This run uses the ASAP7 PDK with modified .lib files. The gates' delay, capacitance and power values were changed, so the results differ from those of the original ASAP7. The other PDK files (.lef, .gds, wire RC) are unchanged.

## src/rtl/multicycle_core_if.sv

```systemverilog
// Instruction-memory fetch channel between multicycle_core (master) and the
// memory or harness that answers its requests (slave).
interface multicycle_core_if #(
  parameter int unsigned ADDR_WIDTH = 32
);
  logic                  imem_req;
  logic [ADDR_WIDTH-1:0] imem_addr;
  logic                  imem_valid;
  logic [31:0]           imem_rdata;

  modport master (
    output imem_req,
    output imem_addr,
    input  imem_valid,
    input  imem_rdata
  );

  modport slave (
    input  imem_req,
    input  imem_addr,
    output imem_valid,
    output imem_rdata
  );
endinterface

```

## src/rtl/multicycle_core.sv

```systemverilog
// Multi-cycle RV32I subset core (ADD, SUB, ADDI, BEQ, BNE, EBREAK).
// The FSM sequences FETCH/DECODE/EXECUTE/WRITEBACK and latches halt causes.
module multicycle_core #(
  parameter int unsigned          ADDR_WIDTH    = 32,
  parameter logic [ADDR_WIDTH-1:0] RESET_PC     = '0,
  parameter int unsigned          FETCH_TIMEOUT = 16
) (
  input  logic                clk,
  input  logic                rst,
  multicycle_core_if.master   imem,
  output logic [31:0]         a0,
  output logic                retire,
  output logic                halted,
  output logic [1:0]          fault
);

  localparam int unsigned WAIT_W = (FETCH_TIMEOUT > 1) ? $clog2(FETCH_TIMEOUT + 1) : 1;
  localparam logic [31:0] EBREAK_WORD = 32'h0010_0073;

  typedef enum logic [2:0] {
    FETCH,
    DECODE,
    EXECUTE,
    WRITEBACK,
    HALT
  } state_e;

  typedef enum logic [2:0] {
    OP_ADD,
    OP_SUB,
    OP_ADDI,
    OP_BEQ,
    OP_BNE,
    OP_EBREAK,
    OP_ILLEGAL
  } op_e;

  typedef enum logic [1:0] {
    FAULT_NONE    = 2'd0,
    FAULT_ILLEGAL = 2'd1,
    FAULT_TIMEOUT = 2'd2,
    FAULT_MISALIGN = 2'd3
  } fault_e;

  state_e                state_q, state_d;
  fault_e                fault_q, fault_d;
  logic [ADDR_WIDTH-1:0] pc_q;
  logic [31:0]           instr_q;
  logic [WAIT_W-1:0]     wait_q;
  logic [31:0]           regs [32];
  op_e                   op_q;
  logic [31:0]           rs1_val_q, rs2_val_q, imm_q, result_q;
  logic                  taken_q;
  logic [ADDR_WIDTH-1:0] target_q;

  logic [6:0]  opcode, funct7;
  logic [2:0]  funct3;
  logic [4:0]  rd, rs1, rs2;
  logic [31:0] imm_i, imm_b, dec_imm;
  op_e         dec_op;

  logic                  exe_eq, exe_taken;
  logic [ADDR_WIDTH-1:0] exe_target;
  logic [31:0]           exe_result;
  logic                  fetch_timeout;

  assign opcode = instr_q[6:0];
  assign rd     = instr_q[11:7];
  assign funct3 = instr_q[14:12];
  assign rs1    = instr_q[19:15];
  assign rs2    = instr_q[24:20];
  assign funct7 = instr_q[31:25];

  assign imm_i = {{20{instr_q[31]}}, instr_q[31:20]};
  assign imm_b = {{19{instr_q[31]}}, instr_q[31], instr_q[7], instr_q[30:25],
                  instr_q[11:8], 1'b0};

  always_comb begin
    dec_op  = OP_ILLEGAL;
    dec_imm = imm_i;
    if (instr_q == EBREAK_WORD) begin
      dec_op = OP_EBREAK;
    end else begin
      unique case (opcode)
        7'b0110011: begin
          if (funct3 == 3'b000 && funct7 == 7'b0000000) dec_op = OP_ADD;
          else if (funct3 == 3'b000 && funct7 == 7'b0100000) dec_op = OP_SUB;
        end
        7'b0010011: begin
          if (funct3 == 3'b000) dec_op = OP_ADDI;
        end
        7'b1100011: begin
          dec_imm = imm_b;
          if (funct3 == 3'b000) dec_op = OP_BEQ;
          else if (funct3 == 3'b001) dec_op = OP_BNE;
        end
        default: dec_op = OP_ILLEGAL;
      endcase
    end
  end

  assign exe_eq     = (rs1_val_q == rs2_val_q);
  assign exe_taken  = ((op_q == OP_BEQ) && exe_eq) || ((op_q == OP_BNE) && !exe_eq);
  assign exe_target = pc_q + ADDR_WIDTH'(signed'(imm_q));

  always_comb begin
    exe_result = rs1_val_q + rs2_val_q;
    if (op_q == OP_SUB) exe_result = rs1_val_q - rs2_val_q;
    else if (op_q == OP_ADDI) exe_result = rs1_val_q + imm_q;
  end

  // The Nth consecutive empty FETCH cycle sees wait_q == N-1; valid in that cycle still wins.
  assign fetch_timeout = (FETCH_TIMEOUT != 0) &&
                         (wait_q == WAIT_W'(FETCH_TIMEOUT - 1));

  always_comb begin
    state_d  = state_q;
    fault_d  = fault_q;
    imem.imem_req = 1'b0;
    retire   = 1'b0;
    halted   = 1'b0;
    unique case (state_q)
      FETCH: begin
        imem.imem_req = 1'b1;
        if (imem.imem_valid) begin
          state_d = DECODE;
        end else if (fetch_timeout) begin
          state_d = HALT;
          fault_d = FAULT_TIMEOUT;
        end
      end
      DECODE: begin
        if (dec_op == OP_ILLEGAL) begin
          state_d = HALT;
          fault_d = FAULT_ILLEGAL;
        end else if (dec_op == OP_EBREAK) begin
          state_d = HALT;
          fault_d = FAULT_NONE;
        end else begin
          state_d = EXECUTE;
        end
      end
      EXECUTE: begin
        if (exe_taken && exe_target[1]) begin
          state_d = HALT;
          fault_d = FAULT_MISALIGN;
        end else begin
          state_d = WRITEBACK;
        end
      end
      WRITEBACK: begin
        retire  = 1'b1;
        state_d = FETCH;
      end
      HALT: begin
        halted = 1'b1;
      end
      default: state_d = FETCH;
    endcase
  end

  always_ff @(posedge clk) begin
    if (rst) begin
      state_q <= FETCH;
      fault_q <= FAULT_NONE;
    end else begin
      state_q <= state_d;
      fault_q <= fault_d;
    end
  end

  always_ff @(posedge clk) begin
    if (rst) begin
      pc_q      <= RESET_PC;
      instr_q   <= '0;
      wait_q    <= '0;
      op_q      <= OP_ILLEGAL;
      rs1_val_q <= '0;
      rs2_val_q <= '0;
      imm_q     <= '0;
      result_q  <= '0;
      taken_q   <= 1'b0;
      target_q  <= '0;
      for (int unsigned i = 0; i < 32; i++) regs[i] <= '0;
    end else begin
      unique case (state_q)
        FETCH: begin
          if (imem.imem_valid) begin
            instr_q <= imem.imem_rdata;
            wait_q  <= '0;
          end else begin
            wait_q <= wait_q + WAIT_W'(1);
          end
        end
        DECODE: begin
          rs1_val_q <= regs[rs1];
          rs2_val_q <= regs[rs2];
          imm_q     <= dec_imm;
          op_q      <= dec_op;
        end
        EXECUTE: begin
          result_q <= exe_result;
          taken_q  <= exe_taken;
          target_q <= exe_target;
        end
        WRITEBACK: begin
          // x0 is never written, so reads of regs[0] stay zero without a mux.
          if ((op_q == OP_ADD || op_q == OP_SUB || op_q == OP_ADDI) && rd != 5'd0)
            regs[rd] <= result_q;
          pc_q <= taken_q ? target_q : pc_q + ADDR_WIDTH'(4);
        end
        default: ;
      endcase
    end
  end

  assign imem.imem_addr = pc_q;
  assign a0             = regs[10];
  assign fault          = fault_q;

endmodule

```

## src/flat_wrapper.sv

```systemverilog
// flat-port wrapper written by rule: the top's interface ports become plain ports
module multicycle_core_flat 
#(
  parameter int unsigned          ADDR_WIDTH    = 32,
  parameter logic [ADDR_WIDTH-1:0] RESET_PC     = '0,
  parameter int unsigned          FETCH_TIMEOUT = 16
)
  (clk, rst, a0, retire, halted, fault, imem_imem_req, imem_imem_addr, imem_imem_valid, imem_imem_rdata);
  multicycle_core_if #(.ADDR_WIDTH(ADDR_WIDTH)) imem_i ();
  input  logic clk;
  input  logic rst;
  output logic [31:0] a0;
  output logic retire;
  output logic halted;
  output logic [1:0] fault;
  output wire logic [$bits(imem_i.imem_req)-1:0] imem_imem_req;
  output wire logic [$bits(imem_i.imem_addr)-1:0] imem_imem_addr;
  input wire logic [$bits(imem_i.imem_valid)-1:0] imem_imem_valid;
  input wire logic [$bits(imem_i.imem_rdata)-1:0] imem_imem_rdata;
  assign imem_imem_req = imem_i.imem_req;
  assign imem_imem_addr = imem_i.imem_addr;
  assign imem_i.imem_valid = imem_imem_valid;
  assign imem_i.imem_rdata = imem_imem_rdata;
  multicycle_core #(.ADDR_WIDTH(ADDR_WIDTH), .RESET_PC(RESET_PC), .FETCH_TIMEOUT(FETCH_TIMEOUT)) u_core (.clk(clk), .rst(rst), .imem(imem_i), .a0(a0), .retire(retire), .halted(halted), .fault(fault));
endmodule
```

## config.mk

```make
export PLATFORM = asap7
export DESIGN_NAME = multicycle_core_flat
export DESIGN_NICKNAME = d
export VERILOG_FILES = /design/src/rtl/multicycle_core_if.sv /design/src/rtl/multicycle_core.sv /design/src/flat_wrapper.sv
export SDC_FILE = /design/constraint.sdc
export NUM_CORES = 2
export LEC_CHECK = 0
export ABC_AREA = 1
export BUFFER_PORTS_ARGS = -buffer_cell BUFx4_ASAP7_75t_R
export CORE_MARGIN = 0.5
export CORE_UTILIZATION = 49
export CORNER = TC
export CTS_CLUSTER_SIZE = 10
export DETAILED_ROUTE_END_ITERATION = 7
export GPL_TIMING_DRIVEN = 1
export PLACE_DENSITY = 0.74
export SKIP_LAST_GASP = 1
export SLEW_MARGIN = 20
export SYNTH_ARGS = -nofsm -noshare
export SYNTH_HDL_FRONTEND = slang
export SYNTH_SLANG_ARGS = --single-unit
export TC_NLDM_LIB_FILES = /design/modified/asap7sc7p5t_AO_RVT_TT_nldm_211120.lib /design/modified/asap7sc7p5t_INVBUF_RVT_TT_nldm_220122.lib /design/modified/asap7sc7p5t_OA_RVT_TT_nldm_211120.lib /design/modified/asap7sc7p5t_SIMPLE_RVT_TT_nldm_211120.lib /design/modified/asap7sc7p5t_SEQ_RVT_TT_nldm_220123.lib
export TNS_END_PERCENT = 10
```

## constraint.sdc

```tcl
# times in ps, capacitances in fF
create_clock -name clk -period 740 [get_ports clk]
set_clock_uncertainty 15 [all_clocks]
set_input_delay 37 -clock clk [delete_from_list [all_inputs] [get_ports clk]]
set_output_delay 37 -clock clk [all_outputs]
set_load 2 [all_outputs]
```

## asap7_excerpts/config.mk

```make
# From asap7/config.mk (excerpt)
# The design's config.mk overrides what is set with ?=.
export DONT_USE_CELLS          = *x1p*_ASAP7* *xp*_ASAP7*
export DONT_USE_CELLS          += SDF* ICG*
export IO_PLACER_H             ?= M4
export IO_PLACER_V             ?= M5
export MIN_ROUTING_LAYER       ?= M2
export MIN_CLK_ROUTING_LAYER   ?= M4
export MAX_ROUTING_LAYER       ?= M7
```

## asap7_excerpts/tech.lef

```lef
# From asap7/lef/asap7_tech_1x_201209.lef (excerpt)
LAYER M1
  TYPE ROUTING ;
  DIRECTION VERTICAL ;
  PITCH 0.036 ;
  WIDTH 0.018 ;
END M1
LAYER M2
  TYPE ROUTING ;
  DIRECTION HORIZONTAL ;
  WIDTH 0.018 ;
  PITCH 0.045 0.036 ;
END M2
LAYER M3
  TYPE ROUTING ;
  DIRECTION VERTICAL ;
  PITCH 0.036 ;
  WIDTH 0.018 ;
END M3
LAYER M4
  TYPE ROUTING ;
  DIRECTION HORIZONTAL ;
  PITCH 0.048 ;
  WIDTH 0.024 ;
END M4
LAYER M5
  TYPE ROUTING ;
  DIRECTION VERTICAL ;
  PITCH 0.048 ;
  WIDTH 0.024 ;
END M5
LAYER M6
  TYPE ROUTING ;
  DIRECTION HORIZONTAL ;
  PITCH 0.064 ;
  WIDTH 0.032 ;
END M6
LAYER M7
  TYPE ROUTING ;
  DIRECTION VERTICAL ;
  PITCH 0.064 ;
  WIDTH 0.032 ;
  TYPE ROUTING ;
  DIRECTION VERTICAL ;
END M7
# From asap7/lef/asap7sc7p5t_28_R_1x_220121a.lef (excerpt)
SITE asap7sc7p5t
  CLASS CORE ;
  SIZE 0.054 BY 0.270 ;
END asap7sc7p5t
```

## asap7_excerpts/setRC.tcl

```tcl
# From asap7/setRC.tcl (excerpt)
# kohm/um and fF/um, for estimates until the routed wires are extracted.
set_layer_rc -layer M2 -resistance 4.62311E-02 -capacitance 1.84542E-01
set_layer_rc -layer M3 -resistance 3.63251E-02 -capacitance 1.53955E-01
set_layer_rc -layer M4 -resistance 2.03083E-02 -capacitance 1.89434E-01
set_layer_rc -layer M5 -resistance 1.93005E-02 -capacitance 1.71593E-01
set_layer_rc -layer M6 -resistance 1.18619E-02 -capacitance 1.76146E-01
set_layer_rc -layer M7 -resistance 1.25311E-02 -capacitance 1.47030E-01
set_wire_rc -signal -resistance 3.23151E-02 -capacitance 1.73323E-01
set_wire_rc -clock -resistance 5.13971E-02 -capacitance 1.44549E-01
```

## asap7_excerpts/modified/cells.lib

```liberty
/* Modified .lib (not the original ASAP7 values) */
/* Excerpt of the modified library that the flow read. It holds, for a selection of cell families,
   the type with the most total area after synthesis. Some cells of the worst setup path after
   layout are included. Delay tables are given for some arcs of that path, cut to the rows and
   columns near its slews and loads. Further tables are examples, with their first few index points
   only. Units and nominal conditions, the same in each file, are given once. Everything else is
   left out. */
/* /design/modified/asap7sc7p5t_AO_RVT_TT_nldm_211120.lib (modified) */
library (asap7sc7p5t_AO_RVT_TT_nldm_211120) {
  delay_model : table_lookup;
  capacitive_load_unit (1,ff);
  leakage_power_unit : "1pW";
  time_unit : "1ps";
  voltage_unit : "1V";
  input_threshold_pct_fall : 50;
  input_threshold_pct_rise : 50;
  nom_voltage : 0.7;
  output_threshold_pct_fall : 50;
  output_threshold_pct_rise : 50;
  slew_lower_threshold_pct_fall : 10;
  slew_lower_threshold_pct_rise : 10;
  slew_upper_threshold_pct_fall : 90;
  slew_upper_threshold_pct_rise : 90;
  lu_table_template (delay_template_7x7_x1) {
    variable_1 : input_net_transition;
    variable_2 : total_output_net_capacitance;
  }
  power_lut_template (power_template_7x7_x1) {
    variable_1 : input_transition_time;
    variable_2 : total_output_net_capacitance;
  }
  cell (AO32x1_ASAP7_75t_R) {
    area : 0.11664;
    leakage_power () {
      value : 130.843;
    }
    pin (Y) {
      direction : output;
      function : "(A1 * A2 * A3) + (B1 * B2)";
      max_capacitance : 46.08;
      timing () {
        related_pin : "A1";
        timing_sense : positive_unate;
        timing_type : combinational;
        cell_rise (delay_template_7x7_x1) {
          index_1 ("5, 10, 20");
          index_2 ("0.72, 1.44, 2.88");
          values ( \
            "30.6176, 35.6956, 44.5927", \
            "32.4069, 37.5592, 46.453", \
            "36.652, 41.7906, 50.6838" \
          );
        }
      }
      internal_power () {
        related_pin : "B2";
        when : "(!A1 * !A2 * !A3 * B1)";
        rise_power (power_template_7x7_x1) {
          index_1 ("5, 10, 20");
          index_2 ("0.72, 1.44");
          values ( \
            "0.110952, 0.114976", \
            "0.108226, 0.112203", \
            "0.104043, 0.107014" \
          );
        }
      }
    }
    pin (A1) {
      direction : input;
      capacitance : 0.713407;
      rise_capacitance : 0.707886;
      fall_capacitance : 0.713407;
    }
    pin (A2) {
      direction : input;
      capacitance : 0.591958;
      rise_capacitance : 0.591958;
      fall_capacitance : 0.586718;
    }
    pin (A3) {
      direction : input;
      capacitance : 0.660764;
      rise_capacitance : 0.660764;
      fall_capacitance : 0.654692;
    }
    pin (B1) {
      direction : input;
      capacitance : 0.629132;
      rise_capacitance : 0.629132;
      fall_capacitance : 0.629113;
    }
    pin (B2) {
      direction : input;
      capacitance : 0.569609;
      rise_capacitance : 0.569609;
      fall_capacitance : 0.561573;
    }
  }
}
/* /design/modified/asap7sc7p5t_INVBUF_RVT_TT_nldm_220122.lib (modified) */
library (asap7sc7p5t_INVBUF_RVT_TT_nldm_211120) {
  lu_table_template (delay_template_7x7_x1) {
    variable_1 : input_net_transition;
    variable_2 : total_output_net_capacitance;
  }
  cell (BUFx2_ASAP7_75t_R) {
    area : 0.0729;
    leakage_power () {
      value : 145.976;
    }
    pin (Y) {
      direction : output;
      function : "A";
      max_capacitance : 92.16;
    }
    pin (A) {
      direction : input;
      capacitance : 0.726619;
      rise_capacitance : 0.726619;
      fall_capacitance : 0.726553;
    }
  }
  cell (BUFx6f_ASAP7_75t_R) {
    area : 0.1458;
    pin (Y) {
      direction : output;
      function : "A";
      max_capacitance : 184.32;
      timing () {
        related_pin : "A";
        timing_sense : positive_unate;
        timing_type : combinational;
        cell_rise (delay_template_7x7_x1) {
          index_1 ("20, 40, 80");
          index_2 ("46.08, 92.16, 184.32");
          values ( \
            "42.7899, 69.2848, 122.277", \
            "47.2429, 73.7912, 126.787", \
            "53.2936, 79.7942, 132.728" \
          );
        }
      }
    }
    pin (A) {
      direction : input;
      capacitance : 1.6359;
      rise_capacitance : 1.6343;
      fall_capacitance : 1.6359;
    }
  }
  cell (INVx1_ASAP7_75t_R) {
    area : 0.04374;
    leakage_power () {
      value : 29.6721;
    }
    pin (Y) {
      direction : output;
      function : "!A";
      max_capacitance : 46.08;
      timing () {
        related_pin : "A";
        timing_sense : negative_unate;
        timing_type : combinational;
        cell_rise (delay_template_7x7_x1) {
          index_1 ("5, 10, 20");
          index_2 ("0.72, 1.44, 2.88");
          values ( \
            "7.66694, 10.9238, 17.2888", \
            "9.65629, 12.8936, 19.2173", \
            "12.8685, 16.9481, 23.4927" \
          );
        }
      }
    }
    pin (A) {
      direction : input;
      capacitance : 0.874098;
      rise_capacitance : 0.874098;
      fall_capacitance : 0.873702;
    }
  }
}
/* /design/modified/asap7sc7p5t_OA_RVT_TT_nldm_211120.lib (modified) */
library (asap7sc7p5t_OA_RVT_TT_nldm_211120) {
  lu_table_template (delay_template_7x7_x1) {
    variable_1 : input_net_transition;
    variable_2 : total_output_net_capacitance;
  }
  cell (OA211x2_ASAP7_75t_R) {
    area : 0.11664;
    leakage_power () {
      value : 171.122;
    }
    pin (Y) {
      direction : output;
      function : "(A1 * B * C) + (A2 * B * C)";
      max_capacitance : 92.16;
      timing () {
        related_pin : "A1";
        timing_sense : positive_unate;
        timing_type : combinational;
        cell_rise (delay_template_7x7_x1) {
          index_1 ("5, 10, 20");
          index_2 ("1.44, 2.88");
          values ( \
            "29.9566, 34.724", \
            "31.5611, 36.3345", \
            "35.0855, 39.8416" \
          );
        }
      }
    }
    pin (A1) {
      direction : input;
      capacitance : 0.551544;
      rise_capacitance : 0.545929;
      fall_capacitance : 0.551544;
    }
    pin (A2) {
      direction : input;
      capacitance : 0.584106;
      rise_capacitance : 0.583816;
      fall_capacitance : 0.584106;
    }
    pin (B) {
      direction : input;
      capacitance : 0.445008;
      rise_capacitance : 0.445008;
      fall_capacitance : 0.43793;
    }
    pin (C) {
      direction : input;
      capacitance : 0.457033;
      rise_capacitance : 0.457033;
      fall_capacitance : 0.447317;
    }
  }
}
/* /design/modified/asap7sc7p5t_SIMPLE_RVT_TT_nldm_211120.lib (modified) */
library (asap7sc7p5t_SIMPLE_RVT_TT_nldm_211120) {
  lu_table_template (delay_template_7x7_x1) {
    variable_1 : input_net_transition;
    variable_2 : total_output_net_capacitance;
  }
  power_lut_template (power_template_7x7_x1) {
    variable_1 : input_transition_time;
    variable_2 : total_output_net_capacitance;
  }
  cell (AND2x2_ASAP7_75t_R) {
    area : 0.08748;
    leakage_power () {
      value : 103.352;
    }
    pin (Y) {
      direction : output;
      function : "(A * B)";
      max_capacitance : 92.16;
    }
    pin (A) {
      direction : input;
      capacitance : 0.720156;
      rise_capacitance : 0.720156;
      fall_capacitance : 0.700453;
    }
    pin (B) {
      direction : input;
      capacitance : 0.78422;
      rise_capacitance : 0.783777;
      fall_capacitance : 0.78422;
    }
  }
  cell (AND3x1_ASAP7_75t_R) {
    area : 0.08748;
    pin (Y) {
      direction : output;
      function : "(A * B * C)";
      max_capacitance : 46.08;
      timing () {
        related_pin : "A";
        timing_sense : positive_unate;
        timing_type : combinational;
        cell_rise (delay_template_7x7_x1) {
          index_1 ("40, 80");
          index_2 ("1.44, 2.88");
          values ( \
            "31.2924, 37.1776", \
            "37.2294, 43.1628" \
          );
        }
      }
    }
    pin (A) {
      direction : input;
      capacitance : 0.878735;
      rise_capacitance : 0.877762;
      fall_capacitance : 0.878735;
    }
    pin (B) {
      direction : input;
      capacitance : 0.823992;
      rise_capacitance : 0.823992;
      fall_capacitance : 0.80624;
    }
    pin (C) {
      direction : input;
      capacitance : 0.822912;
      rise_capacitance : 0.822912;
      fall_capacitance : 0.803523;
    }
  }
  cell (MAJx2_ASAP7_75t_R) {
    area : 0.13122;
    leakage_power () {
      value : 114.052;
    }
    pin (Y) {
      direction : output;
      function : "(A * B) + (A * C) + (B * C)";
      max_capacitance : 92.16;
      timing () {
        related_pin : "A";
        timing_sense : positive_unate;
        timing_type : combinational;
        cell_rise (delay_template_7x7_x1) {
          index_1 ("5, 10, 20");
          index_2 ("1.44, 2.88");
          values ( \
            "24.4233, 28.7571", \
            "26.0858, 30.411", \
            "29.7314, 34.0397" \
          );
        }
      }
    }
    pin (A) {
      direction : input;
      capacitance : 0.747022;
      rise_capacitance : 0.746567;
      fall_capacitance : 0.747022;
    }
    pin (B) {
      direction : input;
      capacitance : 1.40964;
      rise_capacitance : 1.39846;
      fall_capacitance : 1.40964;
    }
    pin (C) {
      direction : input;
      capacitance : 1.19876;
      rise_capacitance : 1.19876;
      fall_capacitance : 1.19772;
    }
  }
  cell (NAND2x1_ASAP7_75t_R) {
    area : 0.08748;
    leakage_power () {
      value : 54.7413;
    }
    pin (Y) {
      direction : output;
      function : "(!A) + (!B)";
      max_capacitance : 46.08;
      timing () {
        related_pin : "A";
        timing_sense : negative_unate;
        timing_type : combinational;
        cell_rise (delay_template_7x7_x1) {
          index_1 ("5, 10");
          index_2 ("0.72, 1.44, 2.88");
          values ( \
            "11.6224, 14.9423, 21.4175", \
            "13.5436, 16.9725, 23.4261" \
          );
        }
      }
    }
    pin (A) {
      direction : input;
      capacitance : 1.31694;
      rise_capacitance : 1.31694;
      fall_capacitance : 1.26878;
    }
    pin (B) {
      direction : input;
      capacitance : 1.31714;
      rise_capacitance : 1.31516;
      fall_capacitance : 1.31714;
    }
  }
  cell (NOR2x1_ASAP7_75t_R) {
    area : 0.08748;
    leakage_power () {
      value : 69.7534;
    }
    pin (Y) {
      direction : output;
      function : "(!A * !B)";
      max_capacitance : 46.08;
      timing () {
        related_pin : "A";
        timing_sense : negative_unate;
        timing_type : combinational;
        cell_fall (delay_template_7x7_x1) {
          index_1 ("20, 40, 80, 160, 320");
          index_2 ("1.44, 2.88, 5.76, 11.52");
          values ( \
            "16.7553, 21.7231, 31.2769, 50.326", \
            "22.4297, 28.6263, 38.5403, 57.9166", \
            "29.9967, 38.5544, 51.8497, 72.7135", \
            "40.6455, 52.2897, 70.4884, 98.0815", \
            "55.4585, 71.0381, 95.7445, 132.869" \
          );
        }
      }
    }
    pin (A) {
      direction : input;
      capacitance : 0.971319;
      rise_capacitance : 0.934831;
      fall_capacitance : 0.971319;
    }
    pin (B) {
      direction : input;
      capacitance : 0.986665;
      rise_capacitance : 0.986665;
      fall_capacitance : 0.984269;
    }
  }
  cell (OR2x2_ASAP7_75t_R) {
    area : 0.08748;
    pin (Y) {
      direction : output;
      function : "(A) + (B)";
      max_capacitance : 92.16;
      timing () {
        related_pin : "B";
        timing_sense : positive_unate;
        timing_type : combinational;
        cell_rise (delay_template_7x7_x1) {
          index_1 ("20, 40");
          index_2 ("1.44, 2.88");
          values ( \
            "21.0977, 24.1941", \
            "26.2263, 29.3888" \
          );
        }
      }
    }
    pin (A) {
      direction : input;
      capacitance : 0.587792;
      rise_capacitance : 0.574731;
      fall_capacitance : 0.587792;
    }
    pin (B) {
      direction : input;
      capacitance : 0.604086;
      rise_capacitance : 0.604086;
      fall_capacitance : 0.602688;
    }
  }
  cell (OR3x1_ASAP7_75t_R) {
    area : 0.08748;
    leakage_power () {
      value : 77.0535;
    }
    pin (Y) {
      direction : output;
      function : "(A) + (B) + (C)";
      max_capacitance : 46.08;
      internal_power () {
        related_pin : "C";
        rise_power (power_template_7x7_x1) {
          index_1 ("5, 10");
          index_2 ("0.72, 1.44");
          values ( \
            "0.142966, 0.148947", \
            "0.137694, 0.143565" \
          );
        }
      }
    }
    pin (A) {
      direction : input;
      capacitance : 0.68615;
      rise_capacitance : 0.68615;
      fall_capacitance : 0.683718;
    }
    pin (B) {
      direction : input;
      capacitance : 0.641552;
      rise_capacitance : 0.628422;
      fall_capacitance : 0.641552;
    }
    pin (C) {
      direction : input;
      capacitance : 0.641884;
      rise_capacitance : 0.627529;
      fall_capacitance : 0.641884;
    }
  }
  cell (XOR2x2_ASAP7_75t_R) {
    area : 0.16038;
    leakage_power () {
      value : 184.257;
    }
    pin (Y) {
      direction : output;
      function : "(A * !B) + (!A * B)";
      max_capacitance : 92.16;
      timing () {
        related_pin : "A";
        timing_sense : positive_unate;
        timing_type : combinational;
        when : "!B";
        cell_rise (delay_template_7x7_x1) {
          index_1 ("5, 10, 20");
          index_2 ("1.44, 2.88, 5.76");
          values ( \
            "30.6844, 35.8884, 44.8071", \
            "32.2913, 37.4917, 46.4103", \
            "35.2708, 40.4469, 49.3344" \
          );
        }
      }
    }
    pin (A) {
      direction : input;
      capacitance : 0.985296;
      rise_capacitance : 0.897887;
      fall_capacitance : 0.985296;
    }
    pin (B) {
      direction : input;
      capacitance : 1.04007;
      rise_capacitance : 1.04007;
      fall_capacitance : 1.03184;
    }
  }
}
/* /design/modified/asap7sc7p5t_SEQ_RVT_TT_nldm_220123.lib (modified) */
library (asap7sc7p5t_SEQ_RVT_TT_nldm_220123) {
  lu_table_template (delay_template_7x7) {
    variable_1 : input_net_transition;
    variable_2 : total_output_net_capacitance;
  }
  power_lut_template (passive_power_template_7x1) {
    variable_1 : input_transition_time;
  }
  cell (DFFHQNx1_ASAP7_75t_R) {
    area : 0.2916;
    leakage_power () {
      value : 133.247;
    }
    pin (QN) {
      direction : output;
      function : "IQN";
      max_capacitance : 46.08;
      timing () {
        related_pin : "CLK";
        timing_sense : non_unate;
        timing_type : rising_edge;
        cell_rise (delay_template_7x7) {
          index_1 ("5, 10, 20, 40");
          index_2 ("2.88, 5.76, 11.52");
          values ( \
            "78.7973, 96.3633, 127.561", \
            "81.0847, 98.6484, 129.846", \
            "85.3863, 102.951, 134.149", \
            "92.5258, 110.085, 141.301" \
          );
        }
      }
    }
    pin (CLK) {
      direction : input;
      capacitance : 0.640894;
      rise_capacitance : 0.64053;
      fall_capacitance : 0.640894;
      internal_power () {
        when : "(!D * !QN)";
        fall_power (passive_power_template_7x1) {
          index_1 ("5, 10, 20");
          values ( \
            "1.10177, 1.09518, 1.08385" \
          );
        }
      }
    }
    pin (D) {
      direction : input;
      capacitance : 0.75441;
      rise_capacitance : 0.75441;
      fall_capacitance : 0.750203;
    }
    ff (IQN,IQNN) {
      clocked_on : "CLK";
      next_state : "!D";
    }
  }
}
```

# results with the modified .lib
## Yosys cells after proc, flatten, opt, wreduce, memory -nomap -nowiden

Memory sizes are Yosys's and may differ from the RTL's. A register that Yosys moved wholly into a read port is not among the register bits.
Index checks and enable logic that the tools add are counted.

| cells by class | value |
|---|---|
| $add $sub $neg | 6 |
| equal/unequal tests | 23 |
| muxes and demuxes | 37 |
| bitwise operators | 1 |
| reductions and logical operators | 20 |

Operator list:

| cell | count |
|---|---|
| $mux 32 | 4 |
| $add 32x32->32 | 3 |
| $add 32x3->32 const B | 1 |
| $eq 32x21->1 const B | 1 |
| $eq 32x32->1 | 1 |
| $reduce_or 32->1 | 1 |
| $sub 32x32->32 | 1 |
| $mux 3 | 10 |
| $mux 12 | 2 |
| $eq 7x6->1 const B | 2 |
| $eq 3x2->1 const B | 4 |
| $eq 3x3->1 const B | 4 |
| $mux 2 | 6 |
| $pmux 3 s4 | 1 |
| $mux 1 | 10 |
| $mux 5 | 2 |
| $eq 3x1->1 const B | 3 |
| $logic_not 3->1 | 3 |
| $pmux 3 s3 | 1 |
| $eq 7x5->1 const B | 1 |
| $eq 7x7->1 const B | 1 |
| $logic_not 7->1 | 1 |
| $logic_and 1x1->1 | 6 |
| $pmux 2 s3 | 1 |
| other kinds (13) | 17 |

| word-level totals | value |
|---|---|
| register bits after elaboration | 155 |
| bits in writable memories | 1024 |
| input port bits | 35 |
| word-level logic and storage cells | 98 |
| memories | 1 |

Memory list:

| name | depth | width | rd ports | clocked after memory_dff | wr ports | line | RTL |
|---|---|---|---|---|---|---|---|
| u_core.regs | 32 | 32 | 3 | 2 | 32 | multicycle_core.sv:50 | `logic [31:0] regs [32];` |

## Logic depth before layout (Yosys ltp)

| logic depth | value |
|---|---|
| depth after elaboration | 10 |
| mapped depth | 19 |
| gate-level depth less buffers | 17 |

## Worst setup path before layout

No wires, ideal clock.

| timing path | value |
|---|---|
| path type | register -> register |
| start | register u_core.op_q[0] |
| end | register u_core.result_q[30] |
| setup time | 22.0 ps |
| arrival time | 498.2 ps |
| setup slack | 204.7 ps |
| cell stages (with the launch flop) | 17 |
| period minus slack after synthesis | 535.3 ps |
| path through | DFFHQNx1 -> NAND2x2 -> NOR2x2 -> BUFx6f -> NOR2x2 -> OAI21x1 -> FAx1 -> INVx1 -> NOR3x1 -> NOR2x1 -> NOR2x1 -> NOR2x1 -> NOR2x1 -> NOR2x1 -> AND2x2 -> OAI21x1 -> AND2x2 |

| on the way | value |
|---|---|
| cells in the longest elaborated chain, start to end | 3 |

Ends and longest elaborated chain:

| what | line | RTL |
|---|---|---|
| from (decl) | multicycle_core.sv:51 | `op_e op_q;` |
| from (signal assigned) | multicycle_core.sv:199 | `op_q <= dec_op;` |
| $eq 3x2->1 | multicycle_core.sv:109 | `else if (op_q == OP_ADDI) exe_result = rs1_val_q + imm_q;` |
| $mux 32 | multicycle_core.sv:109 |  |
| $mux 32 (*) | multicycle_core.sv:108 | `if (op_q == OP_SUB) exe_result = rs1_val_q - rs2_val_q;` |
| to (signal assigned) | multicycle_core.sv:202 | `result_q <= exe_result;` |
| to (decl) | multicycle_core.sv:52 | `logic [31:0] rs1_val_q, rs2_val_q, imm_q, result_q;` |

Mark *: on every way between the ends. The rest lies on a longest branch, timed or not.
A chain may end at the register's enable or synchronous reset.

## Final worst setup path

| timing path | value |
|---|---|
| start | register u_core.op_q[2] |
| end | register u_core.result_q[31] |

The elaborated chain is that of the path after synthesis.

## Use of the excerpt's cells after synthesis

Instances and area:

| cell | count | total area (um^2) |
|---|---|---|
| DFFHQNx1 | 1211 | 353.128 |
| AO32x1 | 801 | 93.429 |
| OR3x1 | 889 | 77.770 |
| BUFx2 | 883 | 64.371 |
| INVx1 | 1322 | 57.824 |
| NAND2x1 | 460 | 40.241 |
| OA211x2 | 313 | 36.508 |
| NOR2x1 | 398 | 34.817 |
| AND2x2 | 270 | 23.620 |
| XOR2x2 | 57 | 9.142 |
| AND3x1 | 94 | 8.223 |
| OR2x2 | 15 | 1.312 |
| MAJx2 | 7 | 0.919 |
| BUFx6f | 5 | 0.729 |
| types not in the excerpt (31) | 2090 | 249.333 |
| total | 8815 | 1051.364 |

## Cell delays on the worst setup path of the routed design

With extracted wires. A load is pins plus wire; the timer also models wire resistance, so a delay can differ from the table's value at that load.

| launch | value |
|---|---|
| path type | register -> register |
| clock arrival at the launching flip-flop | 104.9 ps |

Arcs:

| cell | timing arc | edges | wire delay to the input (ps) | input slew (ps) | fanout | load capacitance (fF) | arc delay (ps) | output arrival (ps) |
|---|---|---|---|---|---|---|---|---|
| DFFHQNx1 | CLK->QN | rise->rise | 0.0 | 11.2 | 7 | 8.32 | 112.8 | 217.7 |
| AND2x2 | A->Y | rise->rise | 0.5 | 112.3 | 13 | 12.82 | 53.6 | 271.7 |
| AND3x1 | A->Y | rise->rise | 0.6 | 58.4 | 1 | 1.75 | 35.2 | 307.5 |
| BUFx6f | A->Y | rise->rise | 0.1 | 20.6 | 46 | 61.33 | 22.8 | 330.5 |
| NOR2x1 | A->Y | rise->fall | 61.1 | 197.9 | 3 | 2.88 | 56.6 | 448.1 |
| AND2x2 | B->Y | fall->fall | 0.3 | 61.7 | 1 | 1.03 | 31.3 | 479.7 |
| NOR2x1 | B->Y | fall->rise | 0.1 | 9.3 | 3 | 4.08 | 23.1 | 503.0 |
| NOR2x1 | A->Y | rise->fall | 0.3 | 42.4 | 3 | 3.43 | 31.1 | 534.3 |
| AND2x2 | B->Y | fall->fall | 0.3 | 35.3 | 3 | 4.00 | 30.9 | 565.5 |
| AND2x2 | B->Y | fall->fall | 0.4 | 17.5 | 1 | 0.92 | 20.1 | 586.0 |
| INVx1 | A->Y | fall->rise | 0.0 | 7.4 | 2 | 2.27 | 15.4 | 601.4 |
| OR2x2 | B->Y | rise->rise | 0.2 | 25.5 | 1 | 2.09 | 23.8 | 625.3 |
| NOR2x2 | A->Y | rise->fall | 0.3 | 13.2 | 2 | 2.56 | 13.6 | 639.2 |
| NOR2x1 | B->Y | fall->rise | 0.3 | 15.2 | 1 | 1.08 | 12.9 | 652.5 |
| NOR2x1 | B->Y | rise->fall | 0.1 | 16.8 | 1 | 1.38 | 13.7 | 666.3 |
| NOR3x1 | A->Y | fall->rise | 0.1 | 18.9 | 1 | 1.12 | 14.8 | 681.2 |
| NOR2x1 | B->Y | rise->fall | 0.1 | 34.2 | 1 | 1.03 | 16.2 | 697.6 |
| NOR2x1 | B->Y | fall->rise | 0.1 | 18.6 | 1 | 0.90 | 13.0 | 710.7 |

| end of the path | value |
|---|---|
| arrival time | 710.8 ps |
| data required time | 809.0 ps |
| setup slack | 98.2 ps |

# results with the modified .lib
==> impl_summary.txt <==
----------------------------------------------------
[Run status]
  Result of the run ... finished, final reports clean

[Final layout]
  Final cell utilization of the core ... 0.524
  Layout filler cell count ... 10100
  Share of cells above drive strength 1 ... 0.211
  FF+latch area ... 353 um2
  Ant diodes ... 0
  Synthesis-to-finish area growth ... 6.58%
  Net count of the finished layout ... 8616
  Total area of multi-input combinational cells ... 574 um2

[Critical path]
  Critical Path Start Type ... register
  Crit path cell chain ... AND2x2 -> AND3x1 -> BUFx6f -> NOR2x1 -> AND2x2 -> NOR2x1 -> NOR2x1 -> AND2x2 -> AND2x2 -> INVx1 -> OR2x2 -> NOR2x2 -> NOR2x1 -> NOR2x1 -> NOR3x1 -> NOR2x1 -> NOR2x1
  Most used cell, CP ... NOR2x1_ASAP7_75t_R
  Maximum fanout encountered on the critical timing path ... 46
  Element type at the critical path end ... register
  Type of the worst setup path ... register to register
  Worst path bufs/invs ... 2
  Required time at the worst-slack endpoint ... 809 ps
  Worst path top cell family by delay ... simple AND/OR/NAND/NOR gates
  Arr. time, crit path ... about 700 ps
  Delay of the slowest cell on the worst path ... 113 ps
  Critical path's slowest cell ... DFFHQNx1_ASAP7_75t_R

[Synthesis]
  Sequential cell area fraction in the yosys report ... 0.336
  Flop and latch count out of synthesis ... around 1200
  Count of warnings emitted by yosys ... 1
  FFs w/ async S/R, synth ... 0
  Net Count, Synth ... 8853
  Ys flop type ... DFFHQNx1_ASAP7_75t_R
  Cell count after synthesis ... 8815
  Average size of a mapped cell ... approximately 0.12 um2
  Summed instance area of the synthesized netlist ... 0.00105 mm2
  Number of distinct library cells after synthesis ... 45

[Floorplan]
  Area enclosed by the die boundary ... 0.00224 mm2
  Std-Cell Core Area ... 0.00214 mm2
  Initial standard-cell utilization of the core ... 0.492
  Y dimension of the die ... 47.3 um
  Num rows ... between 150 and 200
  Number of ports placed on the die boundary ... 104
  Die span in x ... 47.3 um

[STA]
  Setup repair after global routing missed its margin ... no
  Final critical-path share of the clock period ... 0.867
  Number of failing setup endpoints in the final timing report ... 0
  Worst-margin pin slew ... 308 ps
  Final Slew Violations ... 0
  Maximum clock rate ... 1.56 GHz
  Sum of negative setup slack ... 0 ps
  Max-Slew Margin vs Limit ... 0.0368
  Final min period ... 642 ps
  Number of endpoints with negative hold slack in the final report ... 0

[Routing]
  Detailed-routed wire length on M3 ... 15.9 mm
  Drt via density ... 9.91
  Count of routing violations after the opening detailed-route iteration ... around 2200
  Total via count in the routed design ... 89700
  DRT Wirelength ... approximately 34 mm
  Wire length on M4 ... 6.57 mm
  Routed wire length per instance ... about 3.7 um
  Antenna viol nets, final ... 0
  M2 Routed Length ... just under 10 mm
  Total DRC errors in the routed layout ... 0
  Number of detailed-routing iterations run before antenna repair ... 6

[GRT]
  Global route overflow ... 0
  Vias in the first global route ... 77400
  Overall track demand over capacity in global routing ... 0.173
  First-pass GRT wire length ... 47.9 mm
  Largest net degree at the start of global routing ... 166

[Power and ir drop]
  Leak Pwr ... 881 nW
  Power Density ... 8100 mW/mm2
  Peak VDD IR ... 4.06 mV

[CTS]
  H-tree depth ... 4
  Clock latency at the later pin of the worst-skew pair ... around 110 ps
  Clock-pin slew on the worst setup and hold paths ... 11 ps
  Maximum clock insertion buffer count ... 3
  Total clock buffers created by CTS ... 139
  Clock tree from TritonCTS ... built
  Post-cts repair resize count ... 0
  Postcts setup bufs ... 0
  Number of sinks driven by the clock tree ... 1211
  Root Driver ... BUFx16f_ASAP7_75t_R

[Placed design]
  Estimated wirelength of the detail-placed design ... slightly above 20 mm
  RePlAce Congestion ... 0.637
  IO buf count ... 103

[Run]
  Number of max-cap violations ... 0

[Worst hold path]
  Hold Path Class ... primary input to register

----------------------------------------------------
-- final cells by class --
| class | instances | area share |
|---|---|---|
| Inverter | 1326 | 0.0523 |
| Clock inverter | 12 | 0.00429 |
| Sequential cell | 1211 | 0.315 |
| Timing Repair Buffer | 523 | 0.0473 |
| Clock buffer | 174 | 0.0577 |
| Tap cell | 428 | 0.0111 |
| Multi-Input combinational cell | 5377 | 0.512 |
-- worst paths after layout --
kind,from,to,slack [ps],cells after the start
min reg2reg,u_core.target_q[1],u_core.imem.imem_addr[1],66,2
max reg2reg,u_core.op_q[2],u_core.result_q[31],98,17
max,u_core.op_q[2],u_core.result_q[31],98,17
min,imem_imem_rdata[27],u_core.instr_q[27],17,7
-- synthesized netlist by cell type (2+ instances only) --
cell type | n | area [um2]
XNOR2x2_ASAP7_75t_R | 27 | 4.33
MAJx2_ASAP7_75t_R | 7 | 0.919
INVx2_ASAP7_75t_R | 3 | 0.175
OR3x1_ASAP7_75t_R | 889 | 77.8
AOI221x1_ASAP7_75t_R | 3 | 0.612
OAI22x1_ASAP7_75t_R | 11 | 1.60
NAND2x1_ASAP7_75t_R | 460 | 40.2
XOR2x2_ASAP7_75t_R | 57 | 9.14
AND3x1_ASAP7_75t_R | 94 | 8.22
INVx1_ASAP7_75t_R | 1322 | 57.8
NAND2x2_ASAP7_75t_R | 4 | 0.583
XNOR2x1_ASAP7_75t_R | 2 | 0.350
AO221x1_ASAP7_75t_R | 33 | 4.81
NOR3x1_ASAP7_75t_R | 56 | 8.98
DFFHQNx1_ASAP7_75t_R | 1211 | 353
AO22x1_ASAP7_75t_R | 261 | 34.2
OA211x2_ASAP7_75t_R | 313 | 36.5
NAND3x1_ASAP7_75t_R | 3 | 0.481
AO21x1_ASAP7_75t_R | 488 | 42.7
AOI21x1_ASAP7_75t_R | 94 | 11.0
AND4x1_ASAP7_75t_R | 104 | 10.6
OAI21x1_ASAP7_75t_R | 178 | 20.8
NOR2x2_ASAP7_75t_R | 57 | 8.31
NOR2x1_ASAP7_75t_R | 398 | 34.8
AND2x4_ASAP7_75t_R | 3 | 0.437
OA22x2_ASAP7_75t_R | 7 | 1.02
AND5x1_ASAP7_75t_R | 123 | 14.3
AND2x2_ASAP7_75t_R | 270 | 23.6
FAx1_ASAP7_75t_R | 3 | 0.612
AOI211x1_ASAP7_75t_R | 193 | 33.8
AOI22x1_ASAP7_75t_R | 95 | 13.9
BUFx6f_ASAP7_75t_R | 5 | 0.729
OR4x1_ASAP7_75t_R | 3 | 0.306
BUFx4f_ASAP7_75t_R | 2 | 0.233
AO32x1_ASAP7_75t_R | 801 | 93.4
BUFx2_ASAP7_75t_R | 883 | 64.4
OR2x2_ASAP7_75t_R | 15 | 1.31
OA21x2_ASAP7_75t_R | 319 | 32.6
NOR3x2_ASAP7_75t_R | 4 | 1.17
BUFx3_ASAP7_75t_R | 9 | 0.787
-- worst reg2reg max path, delay by kind of cell (launching register included) --
family	cells	stage delay, ps
flops	1	113
buf+inv	2	38
simple gates	15	455
-- per-stage QoR --
| step | instances | setup slack, ps | hold WS, ps | cell area (um2) | power (mW) |
|---|---|---|---|---|---|
| 2_1_floorplan | 8815 | 205 | 33.7 | 1050 | 5.35 |
| 3_3_place_gp | 8668 | 137 | 52.0 | 1030 | 5.54 |
| 3_5_place_dp | 8670 | 134 | 51.8 | 1030 | 5.54 |
| 4_1_cts | 9041 | 127 | 0.455 | 1120 | 9.01 |
| 5_1_grt | 9051 | 92.2 | 13.0 | 1120 | 9.16 |
| 6_report | 9051 | 98.2 | 17.3 | 1120 | 9.08 |
-- metal layers --
metal / track usage / share of wire / up-vias
M7: 0.000980 / 0.00089 / -
M3: 0.347 / 0.47 / 9935
M2: 0.381 / 0.29 / 47800
M1: - / - / 30800
M6: 0.00105 / 0.0023 / 8
M5: 0.0456 / 0.041 / 51
M4: 0.0729 / 0.19 / 1126
-- registers in the layout (all words and copies together), names as in the netlist --
register               cells
u_core.result_q           32
u_core.rs1_val_q          32
u_core.target_q           32
u_core.rs2_val_q          32
u_core.taken_q             1
u_core.imem.imem_addr     32
u_core.regs              992
u_core.fault               2
u_core.op_q                3
u_core.state_q             3
u_core.wait_q              5
u_core.instr_q            32
u_core.imm_q              13
-- power by group --
part           internal [mW]  switching, mW
Sequential              3.82         0.0374
Combinational          0.771          0.906
Clock                   2.43           1.12
Total                   7.02           2.06
-- logic make-up (layout without fill, tap and decap cells) --
group | after synthesis | count (layout) | synth area share
flops | 1211 | 1211 | 0.336
fa+ha+maj | 10 | 10 | 0.00146
xor+xnor | 87 | 87 | 0.0133
buf+inv | 2227 | 2035 | 0.118
compound gates | 2796 | 2796 | 0.311
simple gates | 2484 | 2484 | 0.220
-- placed cells by master (no fill, tap or decap), types with 11 or more instances in the layout --
cell type,instances
NOR2x1_ASAP7_75t_R,398
BUFx24_ASAP7_75t_R,153
AO22x1_ASAP7_75t_R,261
OA211x2_ASAP7_75t_R,313
AO221x1_ASAP7_75t_R,33
OAI22x1_ASAP7_75t_R,11
NOR2x2_ASAP7_75t_R,57
AND5x1_ASAP7_75t_R,123
AND4x1_ASAP7_75t_R,104
AND2x2_ASAP7_75t_R,270
OR3x1_ASAP7_75t_R,889
NOR3x1_ASAP7_75t_R,56
DFFHQNx1_ASAP7_75t_R,1201
BUFx2_ASAP7_75t_R,216
OR2x2_ASAP7_75t_R,15
XNOR2x2_ASAP7_75t_R,27
OAI21x1_ASAP7_75t_R,178
AOI21x1_ASAP7_75t_R,94
BUFx6f_ASAP7_75t_R,46
AO21x1_ASAP7_75t_R,488
AOI22x1_ASAP7_75t_R,95
AND3x1_ASAP7_75t_R,94
BUFx10_ASAP7_75t_R,16
INVx1_ASAP7_75t_R,1307
BUFx3_ASAP7_75t_R,161
OA21x2_ASAP7_75t_R,319
NAND2x1_ASAP7_75t_R,460
BUFx4_ASAP7_75t_R,103
XOR2x2_ASAP7_75t_R,57
AOI211x1_ASAP7_75t_R,193
AO32x1_ASAP7_75t_R,801
-- timing repair --
action / 4_1_cts / 5_1_grt
setup endpoints to repair: 0 / 0
hold endpoints to repair: 43 / 0
hold buffers: 185 / 0
Note: power is estimated with default switching activity, not from simulation.
